[config.mk]
export PLATFORM = ihp-sg13g2
export DESIGN_NAME = decade_step_driver
export DESIGN_NICKNAME = d
export VERILOG_FILES = /design/src/rtl/decade_step_driver.sv
export SDC_FILE = /design/constraint.sdc
export NUM_CORES = 1
export LEC_CHECK = 0
export BUFFER_PORTS_ARGS = -buffer_cell sg13g2_buf_4
export CORE_MARGIN = 18
export CORE_UTILIZATION = 58
export CTS_CLUSTER_DIAMETER = 50
export CTS_CLUSTER_SIZE = 7
export DETAILED_ROUTE_END_ITERATION = 16
export PLACE_DENSITY = 0.91
export SYNTH_ARGS = -nofsm -noshare
export SYNTH_HDL_FRONTEND = slang
export SYNTH_SLANG_ARGS = --single-unit
[constraint.sdc]
create_clock -name CLK -period 1.8 [get_ports CLK]
set_clock_uncertainty 0.2 [all_clocks]
set_input_delay 0.09 -clock CLK [delete_from_list [all_inputs] [get_ports CLK]]
set_output_delay 0.09 -clock CLK [all_outputs]
set_load 0.02 [all_outputs]
[src/rtl/decade_step_driver.sv]
// ---------------------------------------------------------------------------
// decade_step_driver
//
// Synchronous driver for a chain of asynchronous up/down decade counters.
// It turns manual step requests or a prescaled auto-step tick into
// active-low INC/DEC strobes. It also issues counter-clear pulses. The
// chain's active-low CARRY/BORROW outputs are watched to flag timer expiry
// (down-wrap from 0) and overflow (up-wrap from max).
//
// Parameters:
//   PRESC  CLK cycles per auto-step tick (must exceed PW+GAP+2)
//   PW     strobe / clear width in CLK cycles (>= 3, covers sync latency)
//   GAP    idle cycles after every strobe or clear, for ripple settling
//
// Ports:
//   CLK       system clock, rising edge
//   CLR_N     asynchronous active-low reset
//   RUN       level, enables prescaled auto-stepping
//   DIR       0 = up (INC_N), 1 = down (DEC_N), captured when a step starts
//   STEP      single-cycle manual step request (ignored while BUSY)
//   LOAD_CLR  single-cycle clear request (held pending while BUSY)
//   CARRY_N   chain carry, active-low, asynchronous
//   BORROW_N  chain borrow, active-low, asynchronous
//   INC_N     increment strobe to the chain, active-low
//   DEC_N     decrement strobe to the chain, active-low
//   CNT_CLR   clear to the chain, active-high
//   BUSY      strobe, clear or gap in progress
//   EXPIRED   sticky, a down-step wrapped from 0
//   OVF       sticky, an up-step wrapped from max
//
// Build option:
//   EXPIRE_CLR_EN  when defined, a step that sets EXPIRED or OVF is
//                  followed by an automatic chain clear. The flag that was
//                  just set survives that clear.
// ---------------------------------------------------------------------------
module decade_step_driver #(
  parameter int PRESC = 50000,
  parameter int PW    = 4,
  parameter int GAP   = 4
) (
  input  logic CLK,
  input  logic CLR_N,
  input  logic RUN,
  input  logic DIR,
  input  logic STEP,
  input  logic LOAD_CLR,
  input  logic CARRY_N,
  input  logic BORROW_N,
  output logic INC_N,
  output logic DEC_N,
  output logic CNT_CLR,
  output logic BUSY,
  output logic EXPIRED,
  output logic OVF
);

  localparam logic [1:0] S_IDLE  = 2'd0;
  localparam logic [1:0] S_PULSE = 2'd1;
  localparam logic [1:0] S_GAP   = 2'd2;
  localparam logic [1:0] S_CLRP  = 2'd3;

  localparam int CNTMAX = (PW > GAP) ? PW : GAP;
  localparam int CW     = $clog2(CNTMAX + 1);
  localparam int PSW    = (PRESC > 1) ? $clog2(PRESC) : 1;

  localparam logic [CW-1:0]  PW_LAST    = CW'(PW - 1);
  localparam logic [CW-1:0]  GAP_LAST   = CW'(GAP - 1);
  localparam logic [PSW-1:0] PRESC_LAST = PSW'(PRESC - 1);

  generate
    if (PRESC <= PW + GAP + 2) begin : g_bad_presc
      $error("decade_step_driver: PRESC must exceed PW+GAP+2");
    end
    if (PW < 3) begin : g_bad_pw
      $error("decade_step_driver: PW must be at least 3");
    end
  endgenerate

  logic [1:0]     state, state_nx;
  logic [CW-1:0]  cnt, cnt_nx;
  logic           dir_q, dir_nx;
  logic           carry_m, carry_s, borrow_m, borrow_s;
  logic [PSW-1:0] presc;
  logic           tick_pend, clr_pend;
  logic           clr_req, auto_sup, tick_ok, presc_term;
  logic           start_step, start_clr, enter_clrp, flag_hit;
`ifdef EXPIRE_CLR_EN
  logic           auto_clr, keep_exp;
`endif

  // CARRY_N / BORROW_N come straight from the ripple chain, so each one
  // gets a plain 2-FF synchronizer. Both idle high.
  always_ff @(posedge CLK or negedge CLR_N) begin
    if (!CLR_N) begin
      carry_m  <= 1'b1;
      carry_s  <= 1'b1;
      borrow_m <= 1'b1;
      borrow_s <= 1'b1;
    end else begin
      carry_m  <= CARRY_N;
      carry_s  <= carry_m;
      borrow_m <= BORROW_N;
      borrow_s <= borrow_m;
    end
  end

  // Next-state logic. In IDLE, a clear outranks a step, and a step
  // outranks an auto tick. The count register times PULSE, CLRP and GAP.
  always_comb begin
    clr_req    = LOAD_CLR | clr_pend;
    auto_sup   = DIR ? EXPIRED : OVF;
    tick_ok    = tick_pend & ~auto_sup;
    presc_term = RUN & ~LOAD_CLR & (presc == PRESC_LAST);
    // The synchronized flag has settled by the last strobe cycle, because
    // PW covers the synchronizer latency.
    flag_hit   = (state == S_PULSE) && (cnt == PW_LAST) &&
                 (dir_q ? ~borrow_s : ~carry_s);
    state_nx   = state;
    cnt_nx     = cnt + 1'b1;
    start_step = 1'b0;
    start_clr  = 1'b0;
    case (state)
      S_IDLE: begin
        cnt_nx = '0;
        if (clr_req) begin
          state_nx  = S_CLRP;
          start_clr = 1'b1;
        end else if (STEP | tick_ok) begin
          state_nx   = S_PULSE;
          start_step = 1'b1;
        end
      end
      S_PULSE, S_CLRP: begin
        if (cnt == PW_LAST) begin
          state_nx = S_GAP;
          cnt_nx   = '0;
        end
      end
      S_GAP: begin
        if (cnt == GAP_LAST) begin
          cnt_nx = '0;
`ifdef EXPIRE_CLR_EN
          state_nx = auto_clr ? S_CLRP : S_IDLE;
`else
          state_nx = S_IDLE;
`endif
        end
      end
      default: begin
        state_nx = S_IDLE;
        cnt_nx   = '0;
      end
    endcase
    enter_clrp = (state_nx == S_CLRP) && (state != S_CLRP);
    dir_nx     = start_step ? DIR : dir_q;
  end

  // Sequential state, request bookkeeping and flags. The outputs are
  // registered from the next state, which keeps them glitch-free toward
  // the asynchronous chain. CNT_CLR resets high, so the chain is cleared
  // even when reset cuts a strobe short.
  always_ff @(posedge CLK or negedge CLR_N) begin
    if (!CLR_N) begin
      state     <= S_IDLE;
      cnt       <= '0;
      dir_q     <= 1'b0;
      presc     <= '0;
      tick_pend <= 1'b0;
      clr_pend  <= 1'b0;
      EXPIRED   <= 1'b0;
      OVF       <= 1'b0;
      INC_N     <= 1'b1;
      DEC_N     <= 1'b1;
      CNT_CLR   <= 1'b1;
      BUSY      <= 1'b0;
`ifdef EXPIRE_CLR_EN
      auto_clr  <= 1'b0;
      keep_exp  <= 1'b0;
`endif
    end else begin
      state <= state_nx;
      cnt   <= cnt_nx;
      dir_q <= dir_nx;

      if (LOAD_CLR)
        presc <= '0;
      else if (RUN)
        presc <= (presc == PRESC_LAST) ? '0 : presc + 1'b1;

      // The tick queue is one deep. A tick that arrives while one is
      // already pending is dropped.
      if (enter_clrp)
        tick_pend <= 1'b0;
      else if (presc_term & ~auto_sup)
        tick_pend <= 1'b1;
      else if (start_step & ~STEP)
        tick_pend <= 1'b0;

      if (start_clr)
        clr_pend <= 1'b0;
      else if (LOAD_CLR)
        clr_pend <= 1'b1;

      if (enter_clrp) begin
`ifdef EXPIRE_CLR_EN
        if (auto_clr) begin
          EXPIRED <= EXPIRED & keep_exp;
          OVF     <= OVF & ~keep_exp;
        end else begin
          EXPIRED <= 1'b0;
          OVF     <= 1'b0;
        end
`else
        EXPIRED <= 1'b0;
        OVF     <= 1'b0;
`endif
      end else if (flag_hit) begin
        if (dir_q)
          EXPIRED <= 1'b1;
        else
          OVF <= 1'b1;
      end

`ifdef EXPIRE_CLR_EN
      if (flag_hit) begin
        auto_clr <= 1'b1;
        keep_exp <= dir_q;
      end else if (enter_clrp) begin
        auto_clr <= 1'b0;
      end
`endif

      INC_N   <= ~((state_nx == S_PULSE) & ~dir_nx);
      DEC_N   <= ~((state_nx == S_PULSE) & dir_nx);
      CNT_CLR <= (state_nx == S_CLRP);
      BUSY    <= (state_nx != S_IDLE);
    end
  end

endmodule

* Yosys cells after proc, flatten, opt, wreduce, memory -nomap -nowiden
Cells that the tools add are included.
** Operators by class
- $add $sub $neg :: 2
- Equal/unequal tests :: 9
- Multiplexer cells :: 29
- Bitwise operators :: 17
- Reduce and logical (&&, ||, !) cells :: 14
** Operator list (number)
- 2-to-1 mux 16 bit :: 3
- 2-to-1 mux 1 bit :: 19
- adder 16 x 1 -> 16 bit, second input constant :: 1
- == test 16 bit, second input constant :: 1
- nonzero test 2 bit :: 5
- 2-to-1 mux 2 bit :: 4
- NOT 1 bit :: 8
- bitwise AND 1 bit :: 7
- == test 2 bit, second input constant :: 3
- case mux 2 bit (3 select lines) :: 1
- case mux 3 bit (2 select lines) :: 1
- == test 2 x 1 -> 1 bit, second input constant :: 2
- AND reduction 2 bit :: 2
- adder 3 x 1 -> 3 bit, second input constant :: 1
- == test 3 x 2 -> 1 bit, second input constant :: 1
- logical AND 1 bit :: 3
- 2-to-1 mux 3 bit :: 1
- nonzero test 3 bit :: 1
- OR reduction 3 bit :: 1
- logical NOT 2 bit :: 1
- inequality test 2 x 1 -> 1 bit, second input constant :: 1
- inequality test 2 bit, second input constant :: 1
- bitwise OR 1 bit :: 2
- OR reduction 2 bit :: 1
** Word-level totals
- Bits in registers :: 34
- Bits of input ports :: 8
- Output and inout port bits :: 6
- Logic and storage cells :: 87

* Logic depth before layout (Yosys ltp)
Gate-level depths: netlist (run 1).
- Depth after elaboration :: 11
- Gate-level depth with buffers :: 6
- Mapped depth without buffers :: 4

* Worst setup path before layout (run 1)
OpenSTA, ideal clock, no wires.
- Path type :: register to register
- Start :: register presc[0]
- End :: register presc[15]
- Setup time :: 138 ps
- Arrival :: 979 ps
- Required time :: 1462 ps
- Path slack :: 483 ps
- Stages on the path, launching flop included :: 6
- Buffers on the path :: 1
- Clock period less this slack :: 1317 ps
- Path through :: dfrbpq_1 and4_1 buf_8 nand4_1 or4_1 a221oi_1
** Between the ends
- Word-level cells in the longest chain between the ends :: 4
- Elaborated cells on any way between the ends :: 5
- Classes of those cells :: add/sub (1); eq/ne (1); mux (3)
** Ends and longest elaborated chain
- start: declaration :: line 83 : logic [PSW-1:0] presc;
- start signal: assignment :: line 188 : presc <= (presc == PRESC_LAST) ? '0 : presc + 1'b1;
- adder 16 x 1 -> 16 bit / == test 16 bit (equally long branches) :: line 188
- 2-to-1 mux 16 bit * :: line 188
- 2-to-1 mux 16 bit * :: line 187 : else if (RUN)
- 2-to-1 mux 16 bit * :: line 185 : if (LOAD_CLR)
Every way passes the cells marked *; elsewhere a longest branch is shown, timed or not. The select of a mux whose other input is x is not followed.
A chain may end at the register's enable or synchronous reset.

* Worst setup path in the final report (run 1)
Ends and elaborated chain as after synthesis.

==> results.toml, run 1 <==
[run_status]
status = "completed"

[floorplan]
ios = 14
start_util_pct = 61.6
dieWidth_um = 108
die_area_um2 = 11600
row_count = 18
nWellTaps = 0
die_h_um = 108
coreArea_um2 = 4870

[drt]
drt_iter0_drc = 140
drt-vias-per-instance = 6.53
drc = 0
wl_um = 5200
num_vias = 1405
wire_per_inst_um = 24.2
ant_nets = 0
dr.pass1.iters = 4

[sta]
timing.setup.tns_ps = 0
slew_headroom_pct = 86.4
rsz0062_at_grt = "false"
worst_pin_slew_ps = 340
timing.final.crit_period_ps = 1450
fin_ws_ps = 350
max_freq_ghz = 0.690
drv_fanout = 0
finalCritPeriodShare_pct = 80.5
hold_viol = 0
setup_viol = 0
slew_viol_final = 0

[critical_path]
crit_path_end_kind = "flop"
start_kind = "flop"
crit_required_ps = 1680
critPathKind = "flop to flop"
cp_slowest_cell = "nand4_1"
worst_ep_arrival_time_ps = 1330
cp_slowest_stage_delay_ps = 260
cp_top_family = "simple AND/OR/NAND/NOR gates"
crit_chain = "and4_1, nand4_1, or4_1, a221oi_1"
critical_path.max_fanout = 6
worst-path-buf-inv = 0

[grt]
grt_pass1_wl_um = 8430
grt_antenna_before_repair = 0
grt_usage_pct = 6.96
grt_pass1_vias = 1348
overflow = 0
grt_max_degree = 9

[yosys]
mappedNetlistArea_um2 = 3000
synth_cell_types = 27
syn-num-nets = 182
synth-seq-area-share_pct = 55.6
ys_seq_elements = 34
avgSynthCellArea_um2 = 17.2
syn_inst = 174
synthFlopType = "dfrbpq_1"
yosysWarnings = 1

[clock_tree]
cts_root_buf = "buf_4"
cts_tree = "built"
cts.path.max_buffers = 2
clk_pin_slew_worst_paths_ps = 40
cts_buffers = 9
cts_num_sinks = 34
cts-resized-gates = 0
htreeDepth = 3
clock_latency_ps = 220

[min_path]
hold_class = "input port to flop"

[cells_and_area]
n_antenna_cell = 0
layout-drive-gt1-share_pct = 11.2
area_growth_syn_to_layout_pct = 16.8
nNetsFinal = 219
fillers = 205

[placed_design]
place_congestion = 0.471
port_buffers = 13
dp_slack_ps = 402
dp_hpwl_um = 3680

[pwr]
powerDensity_nw_per_um2 = 545
p_leak_nw = 108
vdd_drop_max_v = 0.00183

[run]
cap_violations = 0
cells by family (layout without fill, tap and decap cells):
group / Yosys count / in the layout / synth area share, %
buffers and inverters: 21 / 62 / 4.72
flip-flops: 34 / 34 / 55.6
XOR/XNOR: 7 / 7 / 3.39
AO/OA/AOI/OAI: 30 / 30 / 10.0
multiplexers: 4 / 4 / 2.42
AND/OR/NAND/NOR: 78 / 78 / 23.8
cell usage after synthesis, types with 3 or more instances:
cell	count	area, um^2
a21oi_1	10	90.7
a221oi_1	4	58.1
and2_1	5	45.4
buf_1	5	36.3
dfrbpq_1	34	1670
inv_1	15	81.6
mux2_1	4	72.6
nand2_1	5	36.3
nand2b_1	5	45.4
nand3_1	8	72.6
nand4_1	7	76.2
nor2_1	24	174
nor2b_1	4	36.3
nor3_1	8	72.6
o21ai_1	14	127
or3_1	3	38.1
xor2_1	5	72.6
state kept, by name (all words and copies together) (netlist names):
name and count:
tick_pend 1, cnt 3, EXPIRED 1, carry_s 1, INC_N 1, CNT_CLR 1
state 2, DEC_N 1, clr_pend 1, borrow_m 1, OVF 1, presc 16
borrow_s 1, carry_m 1, dir_q 1, BUSY 1
power by group:
group	total (mW)	switching, mW	internal, mW
combinational	0.300	0.159	0.140
sequential	1.24	0.0588	1.18
clock	0.373	0.180	0.193
per-stage QoR:
step | std cells | utilization (%) | cell area [um^2] | hold slack [ps] | power (mW)
floorplan | 174 | - | 3000 | -59.2 | 1.41
global placement | 192 | 65.9 | 3210 | -15.4 | 1.51
detailed placement | 192 | 65.9 | 3210 | -12.8 | 1.53
CTS | 215 | 72.0 | 3500 | 2.78 | 1.91
global route | 215 | 72.0 | 3500 | 21.8 | 1.99
finish | 215 | 72.0 | 3500 | 29.4 | 1.91
worst reg2reg max path: stages (launching register included):
cell	delay, ps
dfrbpq_1	250
and4_1	220
nand4_1	260
or4_1	260
a221oi_1	130
path summary, 6_finish.rpt:
path	from	to	slack, ps	cells after the start
max	presc[0]$_DFFE_PN0P_	presc[15]$_DFFE_PN0P_	350	4
min	STEP	tick_pend$_DFFE_PN0P_	30	4
max in group asynchronous	CLR_N	cnt[2]$_DFF_PN0_	700	4
min reg2reg	cnt[2]$_DFF_PN0_	cnt[2]$_DFF_PN0_	90	1
max reg2reg	presc[0]$_DFFE_PN0P_	presc[15]$_DFFE_PN0P_	350	4
min in group asynchronous	CLR_N	presc[3]$_DFFE_PN0P_	250	2
layer usage:
layer | vias to the layer above | share of wire [%] | GRT usage (%) | wire length (um)
Metal4 | 0 | 5.4 | 0.212 | 281
Metal1 | 705 | - | - | -
Metal2 | 633 | 57 | 19.7 | 2950
Metal3 | 67 | 38 | 9.31 | 1970
Metal5 | - | 0 | 0 | 0
cell type report:
class,instances,area (um^2),area share (%)
Multi-Input combinational cell,119,1190,34.0
Clock buffer,9,131,3.73
Clock inverter,6,32.7,0.933
Inverter,15,81.6,2.33
Sequential cell,34,1670,47.6
Timing Repair Buffer,32,401,11.5
layout by cell type, fill, tap and decap left out, drive strengths merged:
cell type     n
dfrbpq       34
buf          33
nor2         24
inv          21
o21ai        14
a21oi        10
nand3         8
nor3          8
dlygate4sd3   8
nand4         7
nand2b        5
nand2         5
and2          5
xor2          5
mux2          4
nor2b         4
a221oi        4
or3           3
and4          3
nand3b        2
a21o          2
xnor2         2
nor4          1
and3          1
or2           1
or4           1
repair_timing:
item | in CTS | in global routing
hold endpoints to repair | 18 | 0
setup buffers | 0 | 0
hold buffers | 8 | 0
Power figures use the tool's default switching activity.
==> run 2, diff against run 1 <==
==> constraint.sdc (replaced) <==
create_clock -name CLK -period 1.44 [get_ports CLK]
set_clock_uncertainty 0.2 [all_clocks]
set_input_delay 0.072 -clock CLK [delete_from_list [all_inputs] [get_ports CLK]]
set_output_delay 0.072 -clock CLK [all_outputs]
set_load 0.02 [all_outputs]
==> run 2 against run 1 <==
  * The flow now finishes with violations (hold timing)
  * Critical endpoint unchanged
  * Combinational power is 26% higher
  * Critical path type unchanged
  * Worst setup slack got worse by 310 ps
  * Worst hold slack got worse by 30 ps
==> results.toml, run 2 (same netlist as run 1, synthesis figures left out) <==
[clock_tree]
htreeDepth = 3
clk_pin_slew_worst_paths_ps = 40
cts_num_sinks = 34
cts.path.max_buffers = 2
clock_latency_ps = 220
cts-resized-gates = 0
cts_buffers = 9
cts_root_buf = "buf_4"
cts_tree = "built"

[cells_and_area]
largest_register = "presc"
area_growth_syn_to_layout_pct = 18.8
layout_common_cells = "dfrbpq_1 (34), nor2_1 (24), buf_4 (22)"
largest_reg_flops = 16
final_common_cell = "dfrbpq_1"
layout-drive-gt1-share_pct = 11.2
design_area_um2 = 3560
top_regs = "presc: 16 flops, cnt: 3 flops, state: 2 flops"
n_antenna_cell = 0
nNetsFinal = 227

[drt]
drt-vias-per-instance = 6.56
drt_iter0_drc = 204
drc = 0
ant_nets = 0
wire_per_inst_um = 23.5
dr.pass1.iters = 4
num_vias = 1462
wl_um = 5240

[critical_path]
crit_path_end_kind = "flop"
worst_ep_arrival_time_ps = 1280
critical_path.max_fanout = 6
start_kind = "flop"
reg2reg_depth = 5
r2r_slack_ps = 40
worst-path-buf-inv = 1
crit_chain = "and4_1, nand4_1, buf_2, or4_1, a221oi_1"
reg2reg_from = "presc[2]$_DFFE_PN0P_"
worstReg2RegEnd = "presc[15]$_DFFE_PN0P_"
cp_slowest_cell = "and4_1"
cp_slowest_stage_delay_ps = 250
critPathKind = "flop to flop"
crit_required_ps = 1320
cp_top_family = "simple AND/OR/NAND/NOR gates"

[pwr]
pwr-share-seq_pct = 64.5
powerDensity_nw_per_um2 = 671
p_leak_nw = 109
switchingPower_mw = 0.494
switching_share_pct = 20.7
internal_power_mw = 1.90
combPwrFrac_pct = 15.8
power.share.clock_pct = 19.7
vdd_drop_max_v = 0.00394
total_power_mw = 2.39

[sta]
timing.final.crit_period_ps = 1400
drv_fanout = 0
hold-worst-slack_ps = -0.113
finalCritPeriodShare_pct = 97.1
slew_viol_final = 0
max_freq_ghz = 0.715
hold_viol = 1
rsz0062_at_grt = "false"
setup_viol = 0
slew_headroom_pct = 90.1
worst_pin_slew_ps = 249
timing.setup.tns_ps = 0

[placed_design]
dp_hpwl_um = 3750
placed_cell_area_um2 = 3240
place_congestion = 0.466
port_buffers = 13

[grt]
overflow = 0
grt_max_degree = 9
grt_antenna_before_repair = 0
grt_pass1_wl_um = 8610
grt_pass1_vias = 1379
grt_usage_pct = 6.99

[floorplan]
die_h_um = 108
die_area_um2 = 11600
row_count = 18
dieWidth_um = 108
start_util_pct = 61.6
ios = 14
coreArea_um2 = 4870
nWellTaps = 0

[run]
cap_violations = 0

[min_path]
min-delay-start = "borrow_m$_DFF_PN1_"
hold_class = "flop to flop"
holdPathStages = 0
min_to = "borrow_s$_DFF_PN1_"

[run_status]
status = "complete, but fails checks"
violations = "hold timing"
run 2: cell count changes in the layout (fill, tap and decap cells not counted), sizes merged:
cell / delta
buf: +8
run 2: power groups by stage:
stage / logic [mW] / clock network (mW) / registers, mW
floorplan: 0.206 / 0 / 1.56
global placement: 0.348 / 0 / 1.55
detailed placement: 0.365 / 0 / 1.56
CTS: 0.381 / 0.483 / 1.54
global route: 0.422 / 0.525 / 1.55
finish: 0.378 / 0.472 / 1.54
run 2: what timing repair did:
action | 4_1_cts | 5_1_grt
setup endpoints to repair | 0 | 3
setup buffers | 0 | 3
hold endpoints to repair | 23 | 0
hold buffers | 8 | 0
run 2: worst max path at each step:
stage / from / depth (start not counted) / slack [ps] / to
global placement: presc[2]$_DFFE_PN0P_ / 4 / 110 / presc[15]$_DFFE_PN0P_
finish: presc[2]$_DFFE_PN0P_ / 5 / 40 / presc[15]$_DFFE_PN0P_
floorplan: presc[0]$_DFFE_PN0P_ / 5 / 120 / presc[15]$_DFFE_PN0P_
CTS: presc[2]$_DFFE_PN0P_ / 4 / 0.4 / presc[15]$_DFFE_PN0P_
detailed placement: presc[2]$_DFFE_PN0P_ / 4 / 20 / presc[15]$_DFFE_PN0P_
global route: presc[2]$_DFFE_PN0P_ / 5 / 10 / presc[15]$_DFFE_PN0P_
run 2: through the flow:
stage	setup WS (ps)	cells	hold WS, ps	util, %
global placement	112	197	-15.4	66.6
finish	42.2	223	-0.113	73.2
detailed placement	23.2	197	-13.7	66.6
CTS	0.420	220	3.49	72.7
floorplan	123	174	-77.2	-
global route	12.3	223	7.29	73.2
run 2: cell type report:
type | count | area [um^2]
Multi-Input combinational cell | 119 | 1190
Inverter | 15 | 81.6
Clock buffer | 9 | 131
Fill cell | 190 | 1300
Sequential cell | 34 | 1670
Clock inverter | 6 | 32.7
Timing Repair Buffer | 40 | 461
run 2: per-layer routing:
| metal | GRT usage (%) | vias up | wire length [um] |
|---|---|---|---|
| Metal5 | 0 | - | 30 |
| Metal4 | 0.169 | 7 | 393 |
| Metal3 | 9.01 | 85 | 1940 |
| Metal2 | 20.2 | 649 | 2870 |
| Metal1 | - | 721 | - |
run 2: worst register-to-register path, stage delays in order, from the launching register on:
cell and delay (ps):
dfrbpq_1 220, and4_1 250, nand4_1 120, buf_2 120, or4_1 200, a221oi_1 150
